===== src/rtl/prog_loader.sv =====
// Boot-time program loader: parses a length-prefixed byte stream into 18-bit words,
// writes them to instruction memory from address 0, and releases CPU reset once the checksum verifies.
module prog_loader #(
  parameter int INSTRUCTION_WIDTH = 18,
  parameter int ADDRESS_BUS_WIDTH = 14
) (
  input  logic                         i_clk,
  input  logic                         i_rst,
  input  logic [7:0]                   i_byte,
  input  logic                         i_byte_valid,
  output logic                         o_byte_ready,
  output logic                         o_mem_write,
  output logic [ADDRESS_BUS_WIDTH-1:0] o_mem_addr,
  output logic [INSTRUCTION_WIDTH-1:0] o_mem_wdata,
  output logic                         o_cpu_rst,
  output logic                         o_done,
  output logic                         o_error
);

  localparam int CW = ADDRESS_BUS_WIDTH + 1;
  localparam logic [16:0] MAX_WORDS = 17'(1) << ADDRESS_BUS_WIDTH;

  typedef enum logic [3:0] {
    S_LEN_LO,
    S_LEN_HI,
    S_B0,
    S_B1,
    S_B2,
    S_WRITE,
    S_CSUM,
    S_DONE,
    S_ERROR
  } state_t;

  state_t r_state;
  state_t w_next;

  logic [15:0]                  r_len;
  logic [CW-1:0]                r_addr;
  logic [7:0]                   r_csum;
  logic [7:0]                   r_b0;
  logic [7:0]                   r_b1;
  logic                         r_mem_write;
  logic [INSTRUCTION_WIDTH-1:0] r_wdata;
  logic                         r_cpu_rst;
  logic                         r_done;
  logic                         r_error;

  logic        w_ready;
  logic        w_accept;
  logic [15:0] w_len_in;
  logic        w_oversize;
  logic        w_b2_bad;
  logic        w_last_word;
  logic        w_csum_ok;
  logic [17:0] w_word;

  always_comb begin
    w_ready = 1'b0;
    unique case (r_state)
      S_LEN_LO, S_LEN_HI, S_B0, S_B1, S_B2, S_CSUM, S_ERROR: w_ready = 1'b1;
      default:                                              w_ready = 1'b0;
    endcase
  end

  assign o_byte_ready = w_ready && !i_rst;
  assign w_accept     = i_byte_valid && o_byte_ready;
  assign w_len_in     = {i_byte, r_len[7:0]};
  assign w_oversize   = 17'(w_len_in) > MAX_WORDS;
  assign w_b2_bad     = i_byte[7:2] != 6'd0;
  // Counter is one bit wider than the address so a full 2^AW image still terminates.
  assign w_last_word  = (17'(r_addr) + 17'd1) == 17'(r_len);
  assign w_csum_ok    = r_csum == i_byte;
  assign w_word       = {i_byte[1:0], r_b1, r_b0};

  always_ff @(posedge i_clk) begin
    if (i_rst) r_state <= S_LEN_LO;
    else       r_state <= w_next;
  end

  always_comb begin
    w_next = r_state;
    unique case (r_state)
      S_LEN_LO: if (w_accept) w_next = S_LEN_HI;
      S_LEN_HI: begin
        if (w_accept) begin
          if (w_len_in == 16'd0) w_next = S_CSUM;
          else if (w_oversize)   w_next = S_ERROR;
          else                   w_next = S_B0;
        end
      end
      S_B0:     if (w_accept) w_next = S_B1;
      S_B1:     if (w_accept) w_next = S_B2;
      S_B2:     if (w_accept) w_next = w_b2_bad ? S_ERROR : S_WRITE;
      S_WRITE:  w_next = w_last_word ? S_CSUM : S_B0;
      S_CSUM:   if (w_accept) w_next = w_csum_ok ? S_DONE : S_ERROR;
      S_DONE:   w_next = S_DONE;
      S_ERROR:  w_next = S_ERROR;
      default:  w_next = S_ERROR;
    endcase
  end

  always_ff @(posedge i_clk) begin
    if (i_rst) begin
      r_len       <= '0;
      r_addr      <= '0;
      r_csum      <= '0;
      r_b0        <= '0;
      r_b1        <= '0;
      r_mem_write <= 1'b0;
      r_wdata     <= '0;
      r_cpu_rst   <= 1'b1;
      r_done      <= 1'b0;
      r_error     <= 1'b0;
    end else begin
      r_mem_write <= 1'b0;
      unique case (r_state)
        S_LEN_LO: begin
          r_csum <= '0;
          r_addr <= '0;
          if (w_accept) r_len[7:0] <= i_byte;
        end
        S_LEN_HI: begin
          if (w_accept) begin
            r_len[15:8] <= i_byte;
            if (w_len_in != 16'd0 && w_oversize) r_error <= 1'b1;
          end
        end
        S_B0: begin
          if (w_accept) begin
            r_b0   <= i_byte;
            r_csum <= r_csum ^ i_byte;
          end
        end
        S_B1: begin
          if (w_accept) begin
            r_b1   <= i_byte;
            r_csum <= r_csum ^ i_byte;
          end
        end
        S_B2: begin
          if (w_accept) begin
            r_csum <= r_csum ^ i_byte;
            if (w_b2_bad) begin
              r_error <= 1'b1;
            end else begin
              r_mem_write <= 1'b1;
              r_wdata     <= INSTRUCTION_WIDTH'(w_word);
            end
          end
        end
        S_WRITE: r_addr <= r_addr + CW'(1);
        S_CSUM: begin
          if (w_accept) begin
            if (w_csum_ok) begin
              r_done    <= 1'b1;
              r_cpu_rst <= 1'b0;
            end else begin
              r_error <= 1'b1;
            end
          end
        end
        default: ;
      endcase
    end
  end

  assign o_mem_write = r_mem_write;
  assign o_mem_addr  = r_addr[ADDRESS_BUS_WIDTH-1:0];
  assign o_mem_wdata = r_wdata;
  assign o_cpu_rst   = r_cpu_rst;
  assign o_done      = r_done;
  assign o_error     = r_error;

endmodule


===== config.mk =====
export PLATFORM = asap7
export DESIGN_NAME = prog_loader
export DESIGN_NICKNAME = d
export VERILOG_FILES = /design/src/rtl/prog_loader.sv
export SDC_FILE = /design/constraint.sdc
export NUM_CORES = 1
export LEC_CHECK = 0
export ABC_AREA = 1
export BUFFER_PORTS_ARGS = -buffer_cell BUFx2_ASAP7_75t_R
export CELL_PAD_IN_SITES_DETAIL_PLACEMENT = 1
export CELL_PAD_IN_SITES_GLOBAL_PLACEMENT = 1
export CORE_MARGIN = 2
export CORE_UTILIZATION = 29
export CORNER = WC
export DETAILED_ROUTE_END_ITERATION = 8
export HOLD_SLACK_MARGIN = 8.0
export PLACE_DENSITY_LB_ADDON = 0.1
export SLEW_MARGIN = 0
export SYNTH_ARGS = -nofsm -noshare
export SYNTH_HDL_FRONTEND = slang
export SYNTH_SLANG_ARGS = --single-unit

===== constraint.sdc =====
# times in ps, capacitances in fF
create_clock -name i_clk -period 550 [get_ports i_clk]
set_input_delay 110 -clock i_clk [delete_from_list [all_inputs] [get_ports i_clk]]
set_output_delay 110 -clock i_clk [all_outputs]
set_load 5 [all_outputs]

==> results of run 1 <==
worst register-to-register path, stage delays in order (launching register included):
cell      delay [ps]
DFFHQNx1         110
NOR2x1            63
NAND2x1           72
NOR2x2            49
INVx1             36
AO21x1            40
NAND3x1           19
NOR2x1            21
NAND2x1           17
NOR2x1            19
AOI21x1           17
OAI21x1           19
cell families after synthesis:
logic type,count (synthesis)
simple gates,190
compound gates,131
flops,81
buf+inv,134
xor+xnor,20
layout make-up:
| class | count | area (sq um) | share of cell area, % |
|---|---|---|---|
| inverter | 70 | 3.178 | 4.363 |
| sequential | 81 | 23.62 | 32.43 |
| timing repair buffer | 60 | 4.432 | 6.085 |
| tap | 112 | 3.266 | 4.484 |
| multi-input combinational | 341 | 36.06 | 49.50 |
| clock buffer | 11 | 1.560 | 2.142 |
| clock inverter | 5 | 0.7290 | 1.001 |
layer usage:
metal	wire (um)	share of wire, %	vias up	track usage, %
M2	673	44	2402	11.44
M3	751	49	118	10.42
M1	-	-	1789	-
M6	0	0	0	0
M5	48	3.1	0	1.584
M7	0	0	-	0
M4	73	4.7	38	1.572
cell usage after synthesis (all sizes together), types with 14 or more instances:
library cell	count
AND2	35
AND3	14
AO21	32
AO32	14
AOI21	30
BUF	64
DFFHQN	81
INV	70
NAND2	57
NOR2	57
OA211	29
OAI21	14
XOR2	17
state kept, by name (all words and copies together) (netlist names):
signal	cells
o_cpu_rst	1
o_done	1
o_error	1
o_mem_wdata	18
o_mem_write	1
r_addr	15
r_b0	8
r_b1	8
r_csum	8
r_len	16
r_state	4
power by group:
part,switching [mW],internal (mW)
sequential,0.00264,0.140
clock,0.0554,0.0482
combinational,0.0194,0.0138
total,0.0774,0.202
path summary, 6_finish.rpt:
path | from | endpoint | depth (start not counted)
max | r_addr[0]$_SDFFE_PP0P_ | r_state[2]$_SDFFE_PP0P_ | 11
min | i_byte_valid | r_state[1]$_SDFFE_PP0P_ | 3
min reg2reg | o_cpu_rst$_SDFFE_PP1P_ | o_cpu_rst$_SDFFE_PP1P_ | 1
max reg2reg | r_addr[0]$_SDFFE_PP0P_ | r_state[2]$_SDFFE_PP0P_ | 11
layout by cell type (no fill, tap or decap), types with 11 or more instances in the layout:
master,instances
AND2x2,31
AND3x1,14
AO21x1,32
AO32x1,14
AOI21x1,30
BUFx2,58
DFFHQNx1,81
INVx1,65
NAND2x1,54
NAND3x1,13
NOR2x1,55
OA211x2,29
OA21x2,11
OAI21x1,14
XOR2x2,17
==> results.sh, run 1 <==
export IMPL_outcome="finished clean"
export IMPL_wl_per_cell_um=2.275
export IMPL_path_cells="NOR2x1, NAND2x1, NOR2x2, INVx1, AO21x1, NAND3x1, NOR2x1, NAND2x1, NOR2x1, AOI21x1, OAI21x1"
export IMPL_required_ps=624
export IMPL_yosysSeqAreaShare_pct=34.70
export IMPL_layout_drive_gt1_share_pct=31.87
export IMPL_cellPowerDensity_nw_per_um2=3853
export IMPL_core_sq_um=230.2
export IMPL_final_core_util_pct=31.64
export IMPL_drt_iter0_drc=91
export IMPL_postCtsSetupBuffers=0
export IMPL_fin_hold_ws_ps=69.72
export IMPL_die_height_um=19.32
export IMPL_synth_simple_gate_area_share_pct=27.40
export IMPL_end_kind="register"
export IMPL_instances_no_fill=680
export IMPL_synth_ff_type="DFFHQNx1"
export IMPL_syn_num_nets=567
export IMPL_worst_pin_slew_ps=134.8
export IMPL_cp_common_cell="NOR2x1"
export IMPL_ioPinCount=48
export IMPL_hold_class="input pin to register"
export IMPL_ir_drop_mv=1.370
export IMPL_gp_congestion=0.5504
export IMPL_cts_made_buffers=9
export IMPL_setup_viol=0
export IMPL_vias=4347
export IMPL_cts_tree="done"
export IMPL_grt_max_degree=42
export IMPL_grt_pass1_vias=4357
export IMPL_yosys_top_cells_area="DFFHQNx1 (35%), NOR2x1 (7.1%), NAND2x1 (6.9%), AOI21x1 (5.1%), OA211x2 (5.0%)"
export IMPL_clock_path_buffers=2
export IMPL_ctsResizeCount=0
export IMPL_viasPerCell=6.393
export IMPL_synthCells=556
export IMPL_track_usage_pct=5.156
export IMPL_synth_comb_area_leader="simple AND/OR/NAND/NOR gates"
export IMPL_preCtsSetupSlack_ps=46.32
export IMPL_syn_area_sq_um=68.06
export IMPL_die_width_um=19.32
export IMPL_hpwl_um=1170
export IMPL_async_reset_ff_share_pct=0
export IMPL_clk_pin_slew_worst_paths_ps=42
export IMPL_reg2reg_slack_ps=48
export IMPL_crit_slowest_cell="DFFHQNx1"
export IMPL_criticalPathCategory="register to register"
export IMPL_min_period_ps=502.1
export IMPL_firstDrtPassIters=3
export IMPL_synth_adder_area_share_pct=0
export IMPL_maxCapViolCount=0
export IMPL_clock_sink_count=81
export IMPL_finalSetupTns_ps=0
export IMPL_fillerInstances=1305
export IMPL_grt_setup_unrepaired="false"
export IMPL_postPlaceCellArea_sq_um=70.55
export IMPL_period_share_pct=91.29
export IMPL_num_antenna_cells=0
export IMPL_clock_latency_ps=96
export IMPL_critPathArrivalTime_ps=576
export IMPL_synth_top_area_share_pct=34.70
export IMPL_cp_buffers_inverters=1
export IMPL_io_buffers=47
export IMPL_max_freq_mhz=1992
export IMPL_grt_overflow=0
export IMPL_crit_family="simple AND/OR/NAND/NOR gates"
export IMPL_nets=574
export IMPL_synth_seq_cells=81
export IMPL_rows=56
export IMPL_synth_warnings=1
export IMPL_power_total_mw=0.2807
export IMPL_area_growth_pct=7.027
export IMPL_fin_area_sq_um=72.84
export IMPL_synthXorXnorAreaFrac_pct=4.713
export IMPL_dp_cells=664
export IMPL_drc=0
export IMPL_finalMaxSlewViolations=0
export IMPL_synth_cell_type_count=30
export IMPL_crit_path_start_kind="register"
export IMPL_synth_compound_area_share_pct=20.87
export IMPL_clockRootBuffer="BUFx4"
export IMPL_ant_nets=0
export IMPL_hold_buffers=0
export IMPL_timing_hold_violations_final=0
export IMPL_skew_ps=6.573
export IMPL_finalWorstSetupSlack_ps=47.90
export IMPL_max_stage_delay_ps=110
export IMPL_crit_fanout=5
export IMPL_leakagePower_nw=956.5
export IMPL_relSlewSlack_pct=57.88
export IMPL_synth_top_area_cell="DFFHQNx1"
export IMPL_h_tree_depth=3
export IMPL_drt_wl_total_um=1547
export IMPL_start_util_pct=29.56
export IMPL_syn_avg_cell_area_sq_um=0.1224
export IMPL_die_area_sq_um=373.2
export IMPL_grt_pass1_wl_um=2390
Note: power is estimated with default switching activity, not from simulation.
==> run 2: changes to the inputs <==
Clock period 550 ps to 505 ps, I/O delays scaled along.
==> results.sh, run 2 (same netlist as run 1, synthesis figures left out) <==
export IMPL_outcome="finished clean"
export IMPL_wl_m4_um=75
export IMPL_setup_viol=0
export IMPL_layout_drive_gt1_share_pct=33.04
export IMPL_clockRootBuffer="BUFx4"
export IMPL_multi_input_area_sq_um=36.06
export IMPL_grt_setup_unrepaired="false"
export IMPL_die_height_um=19.32
export IMPL_leakagePower_nw=965.4
export IMPL_layout_commonest_cell="DFFHQNx1"
export IMPL_crit_path_start_kind="register"
export IMPL_fin_area_sq_um=73.10
export IMPL_maxCapViolCount=0
export IMPL_hold_buffers=0
export IMPL_cts_tree="done"
export IMPL_h_tree_depth=3
export IMPL_worst_pin_slew_ps=157.5
export IMPL_grt_pass1_vias=4433
export IMPL_die_area_sq_um=373.2
export IMPL_final_cell_mix="DFFHQNx1 (81), BUFx2 (67), INVx1 (65)"
export IMPL_track_usage_pct=5.210
export IMPL_hold_class="input pin to register"
export IMPL_postCtsSetupBuffers=0
export IMPL_clk_pin_slew_worst_paths_ps=42
export IMPL_vias=4420
export IMPL_max_freq_mhz=2102
export IMPL_drt_iter0_drc=63
export IMPL_instances_no_fill=690
export IMPL_die_width_um=19.32
export IMPL_ant_nets=0
export IMPL_rr_worst_depth=11
export IMPL_wl_m3_um=739
export IMPL_largest_register_ffs=18
export IMPL_cellPowerDensity_nw_per_um2=4043
export IMPL_seqCellArea_sq_um=23.62
export IMPL_io_buffers=47
export IMPL_start_util_pct=29.56
export IMPL_grt_max_degree=34
export IMPL_hpwl_um=1177
export IMPL_clock_latency_ps=97
export IMPL_clock_path_buffers=2
export IMPL_core_sq_um=230.2
export IMPL_min_period_ps=475.7
export IMPL_postPlaceCellArea_sq_um=71.12
export IMPL_area_growth_pct=7.413
export IMPL_hold_depth=3
export IMPL_num_antenna_cells=0
export IMPL_ioPinCount=48
export IMPL_crit_fanout=5
export IMPL_firstDrtPassIters=3
export IMPL_relSlewSlack_pct=50.78
export IMPL_drt_wl_total_um=1561
export IMPL_clock_sink_count=81
export IMPL_dp_cells=672
export IMPL_fillerInstances=1315
export IMPL_finalMaxSlewViolations=0
export IMPL_drc=0
export IMPL_critPathArrivalTime_ps=375
export IMPL_required_ps=404
export IMPL_drt_m2_wl_um=702
export IMPL_ir_drop_mv=1.081
export IMPL_gp_congestion=0.5431
export IMPL_grt_overflow=0
export IMPL_criticalPathCategory="register to output pin"
export IMPL_nets=584
export IMPL_end_kind="output pin"
export IMPL_finalSetupTns_ps=0
export IMPL_wl_per_cell_um=2.262
export IMPL_cts_made_buffers=9
export IMPL_grt_pass1_wl_um=2427
export IMPL_period_share_pct=94.20
export IMPL_timing_hold_violations_final=0
export IMPL_ctsResizeCount=0
export IMPL_rows=56
export IMPL_skew_ps=8.160
export IMPL_viasPerCell=6.406
==> run 2: cell types whose count changed in the layout (fill, tap and decap cells not counted), sizes merged <==
cell	delta
CKINVDC	-1
BUF	+11
==> run 2: area by class of cell <==
class	instances	share of cell area (%)
Timing Repair Buffer	70	7.040
Clock inverter	4	0.5385
Clock buffer	12	1.974
Inverter	70	4.348
Sequential cell	81	32.31
Tap cell	112	4.467
Multi-Input combinational cell	341	49.32
==> run 2: power breakdown <==
| group | internal, mW | switching (mW) | total [mW] |
|---|---|---|---|
| registers | 0.153 | 0.00282 | 0.156 |
| clock network | 0.0448 | 0.0577 | 0.103 |
| logic | 0.0151 | 0.0214 | 0.0372 |
==> run 2: metal layers <==
metal / up-vias / share of wire [%] / GRT usage, %
M7: - / 0 / 0
M6: 0 / 0 / 0
M5: 0 / 2.8 / 1.269
M4: 33 / 4.8 / 1.815
M3: 134 / 47 / 10.47
M2: 2444 / 45 / 11.72
M1: 1809 / - / -
==> run 2: stage by stage <==
step	setup slack [ps]	total power, mW	utilization, %	hold slack (ps)
2_1_floorplan	13.50	0.1947	-	74.98
3_3_place_gp	32.79	0.1998	30.89	76.80
3_5_place_dp	34.05	0.1997	30.89	78.06
4_1_cts	18.15	0.2980	31.69	57.33
5_1_grt	1.022	0.3051	31.75	56.10
6_report	29.30	0.2956	31.75	62.01
==> run 2: worst max-delay path: stages (launching register included) <==
cell      delay, ps
DFFHQNx1        112
INVx1            29
OR3x1            50
AOI21x1          32
BUFx2            52
==> run 2: final timing paths <==
check | startpoint | to | slack [ps]
min reg2reg | o_mem_wdata[14]$_SDFFE_PP0P_ | o_mem_wdata[14]$_SDFFE_PP0P_ | 78
min | i_byte_valid | r_state[1]$_SDFFE_PP0P_ | 62
max reg2reg | r_addr[1]$_SDFFE_PP0P_ | r_state[2]$_SDFFE_PP0P_ | 30
max | r_state[2]$_SDFFE_PP0P_ | o_byte_ready | 29
==> run 3: changes to the inputs <==
Settings changed: ABC_AREA 1 to 0, SLEW_MARGIN 0 to not set.
==> results.sh, run 3 <==
export IMPL_outcome="finished clean"
export IMPL_fillerInstances=1321
export IMPL_synth_adder_area_share_pct=0
export IMPL_vias=4847
export IMPL_viasPerCell=6.944
export IMPL_die_height_um=19.53
export IMPL_crit_family="simple AND/OR/NAND/NOR gates"
export IMPL_cts_tree="done"
export IMPL_required_ps=582
export IMPL_die_area_sq_um=381.4
export IMPL_cellPowerDensity_nw_per_um2=4242
export IMPL_ant_nets=0
export IMPL_yosys_top_cells_area="DFFHQNx1 (34%), OA211x2 (9.0%), BUFx2 (8.7%), AO21x1 (6.8%), XNOR2x2 (5.0%)"
export IMPL_synth_most_common_cell="BUFx2"
export IMPL_worst_pin_slew_ps=180.5
export IMPL_syn_avg_cell_area_sq_um=0.1191
export IMPL_hold_start="i_byte_valid"
export IMPL_yosysSeqAreaShare_pct=33.77
export IMPL_fin_area_sq_um=74.43
export IMPL_critPathArrivalTime_ps=566
export IMPL_maxCapViolCount=0
export IMPL_finalSetupTns_ps=0
export IMPL_syn_area_sq_um=69.94
export IMPL_area_growth_pct=6.421
export IMPL_rows=56
export IMPL_preCtsSetupSlack_ps=22.21
export IMPL_largest_register_ffs=18
export IMPL_ctsResizeCount=0
export IMPL_drt_wl_total_um=1714
export IMPL_relSlewSlack_pct=43.59
export IMPL_layout_commonest_cell="DFFHQNx1"
export IMPL_crit_start="r_addr[2]$_SDFFE_PP0P_"
export IMPL_synth_ff_type="DFFHQNx1"
export IMPL_h_tree_depth=3
export IMPL_path_cells="OR4x2, OR3x1, XNOR2x2, AND4x1, AND5x1, OA21x2"
export IMPL_ir_drop_mv=1.731
export IMPL_clock_sink_count=81
export IMPL_postCtsSetupBuffers=0
export IMPL_die_width_um=19.53
export IMPL_synth_seq_cells=81
export IMPL_layout_drive_gt1_share_pct=40.27
export IMPL_start_util_pct=29.95
export IMPL_skew_ps=6.885
export IMPL_grt_pass1_vias=4643
export IMPL_ioPinCount=48
export IMPL_synth_comb_area_leader="compound AO/OA/AOI/OAI gates"
export IMPL_clockRootBuffer="BUFx4"
export IMPL_cp_buffers_inverters=0
export IMPL_crit_slowest_cell="OR4x2"
export IMPL_grt_max_degree=48
export IMPL_syn_num_nets=598
export IMPL_gp_congestion=0.5428
export IMPL_max_freq_mhz=2046
export IMPL_synth_common_cells="BUFx2 (83), DFFHQNx1 (81), INVx1 (68)"
export IMPL_hold_buffers=0
export IMPL_nets=592
export IMPL_synth_warnings=1
export IMPL_synthXorXnorAreaFrac_pct=6.191
export IMPL_final_cell_mix="DFFHQNx1 (81), BUFx2 (78), INVx1 (67)"
export IMPL_grt_overflow=0
export IMPL_synth_top_area_cell="DFFHQNx1"
export IMPL_leakagePower_nw=994.4
export IMPL_clock_latency_ps=98
export IMPL_criticalPathCategory="register to register"
export IMPL_synth_cell_type_count=33
export IMPL_power_total_mw=0.3157
export IMPL_clk_pin_slew_worst_paths_ps=42
export IMPL_drc=0
export IMPL_grt_setup_unrepaired="false"
export IMPL_finalWorstSetupSlack_ps=16.32
export IMPL_seqCellArea_sq_um=23.62
export IMPL_wl_per_cell_um=2.456
export IMPL_finalMaxSlewViolations=0
export IMPL_synth_compound_area_share_pct=23.39
export IMPL_synth_simple_gate_area_share_pct=21.16
export IMPL_synthCells=587
export IMPL_core_sq_um=233.5
export IMPL_crit_path_start_kind="register"
export IMPL_track_usage_pct=5.362
export IMPL_hold_class="input pin to register"
export IMPL_clock_path_buffers=2
export IMPL_period_share_pct=96.77
export IMPL_async_reset_ff_share_pct=0
export IMPL_crit_fanout=13
export IMPL_setup_viol=0
export IMPL_timing_hold_violations_final=0
export IMPL_num_antenna_cells=0
export IMPL_timing_rr_start="r_addr[2]$_SDFFE_PP0P_"
export IMPL_synth_top_area_share_pct=33.77
export IMPL_grt_pass1_wl_um=2603
export IMPL_hpwl_um=1256
export IMPL_cts_made_buffers=9
export IMPL_multi_input_area_sq_um=35.49
export IMPL_max_stage_delay_ps=112
export IMPL_drt_iter0_drc=99
export IMPL_end_kind="register"
export IMPL_min_period_ps=488.7
export IMPL_postPlaceCellArea_sq_um=71.69
export IMPL_io_buffers=47
export IMPL_firstDrtPassIters=4
[run 3: report_power, final]
part | internal, mW | switching (mW) | leakage (nW) | total (mW)
registers | 0.153 | 0.00289 | 207 | 0.156
clock network | 0.0547 | 0.0606 | 38.1 | 0.115
logic | 0.0199 | 0.0233 | 749 | 0.0440
[run 3: logic make-up after synthesis]
family | Yosys count
xor gates and xnor gates | 27
AOI/OAI and AO/OA | 155
DFF | 81
buffers and inverters | 168
and+or+nand+nor | 156
[run 3: final cells by class]
cell class / count / share of cell area (%)
multi-input cells: 338 / 47.68
flip-flops and latches: 81 / 31.73
repair buffers: 83 / 8.501
well taps: 112 / 4.388
inverters: 68 / 4.016
clock buffers: 12 / 2.253
clock inverters: 4 / 1.430
[run 3: path summary, 6_finish.rpt]
kind	endpoint	slack, ps	cells past startpoint
max reg2reg	r_state[2]$_SDFFE_PP0P_	16	6
min	r_state[0]$_SDFFE_PP0P_	51	2
max	r_state[2]$_SDFFE_PP0P_	16	6
min reg2reg	o_done$_SDFFE_PP0P_	82	1
[run 3: stage by stage]
| step | utilization (%) | std cells | hold WS [ps] |
|---|---|---|---|
| final | 31.87 | 698 | 51.12 |
| after global routing | 31.87 | 698 | 43.41 |
| after CTS | 31.87 | 698 | 47.73 |
| after detailed placement | 30.70 | 682 | 81.89 |
| after global placement | 30.70 | 682 | 80.20 |
| after floorplan | - | 587 | 76.24 |
[run 3: metal layers]
metal	up-vias	global-route usage (%)	wire length (um)
M3	172	10.11	779
M1	1920	-	-
M2	2716	13.22	800
M7	-	0	0
M4	39	1.282	89
M5	0	1.482	44
M6	0	0	0
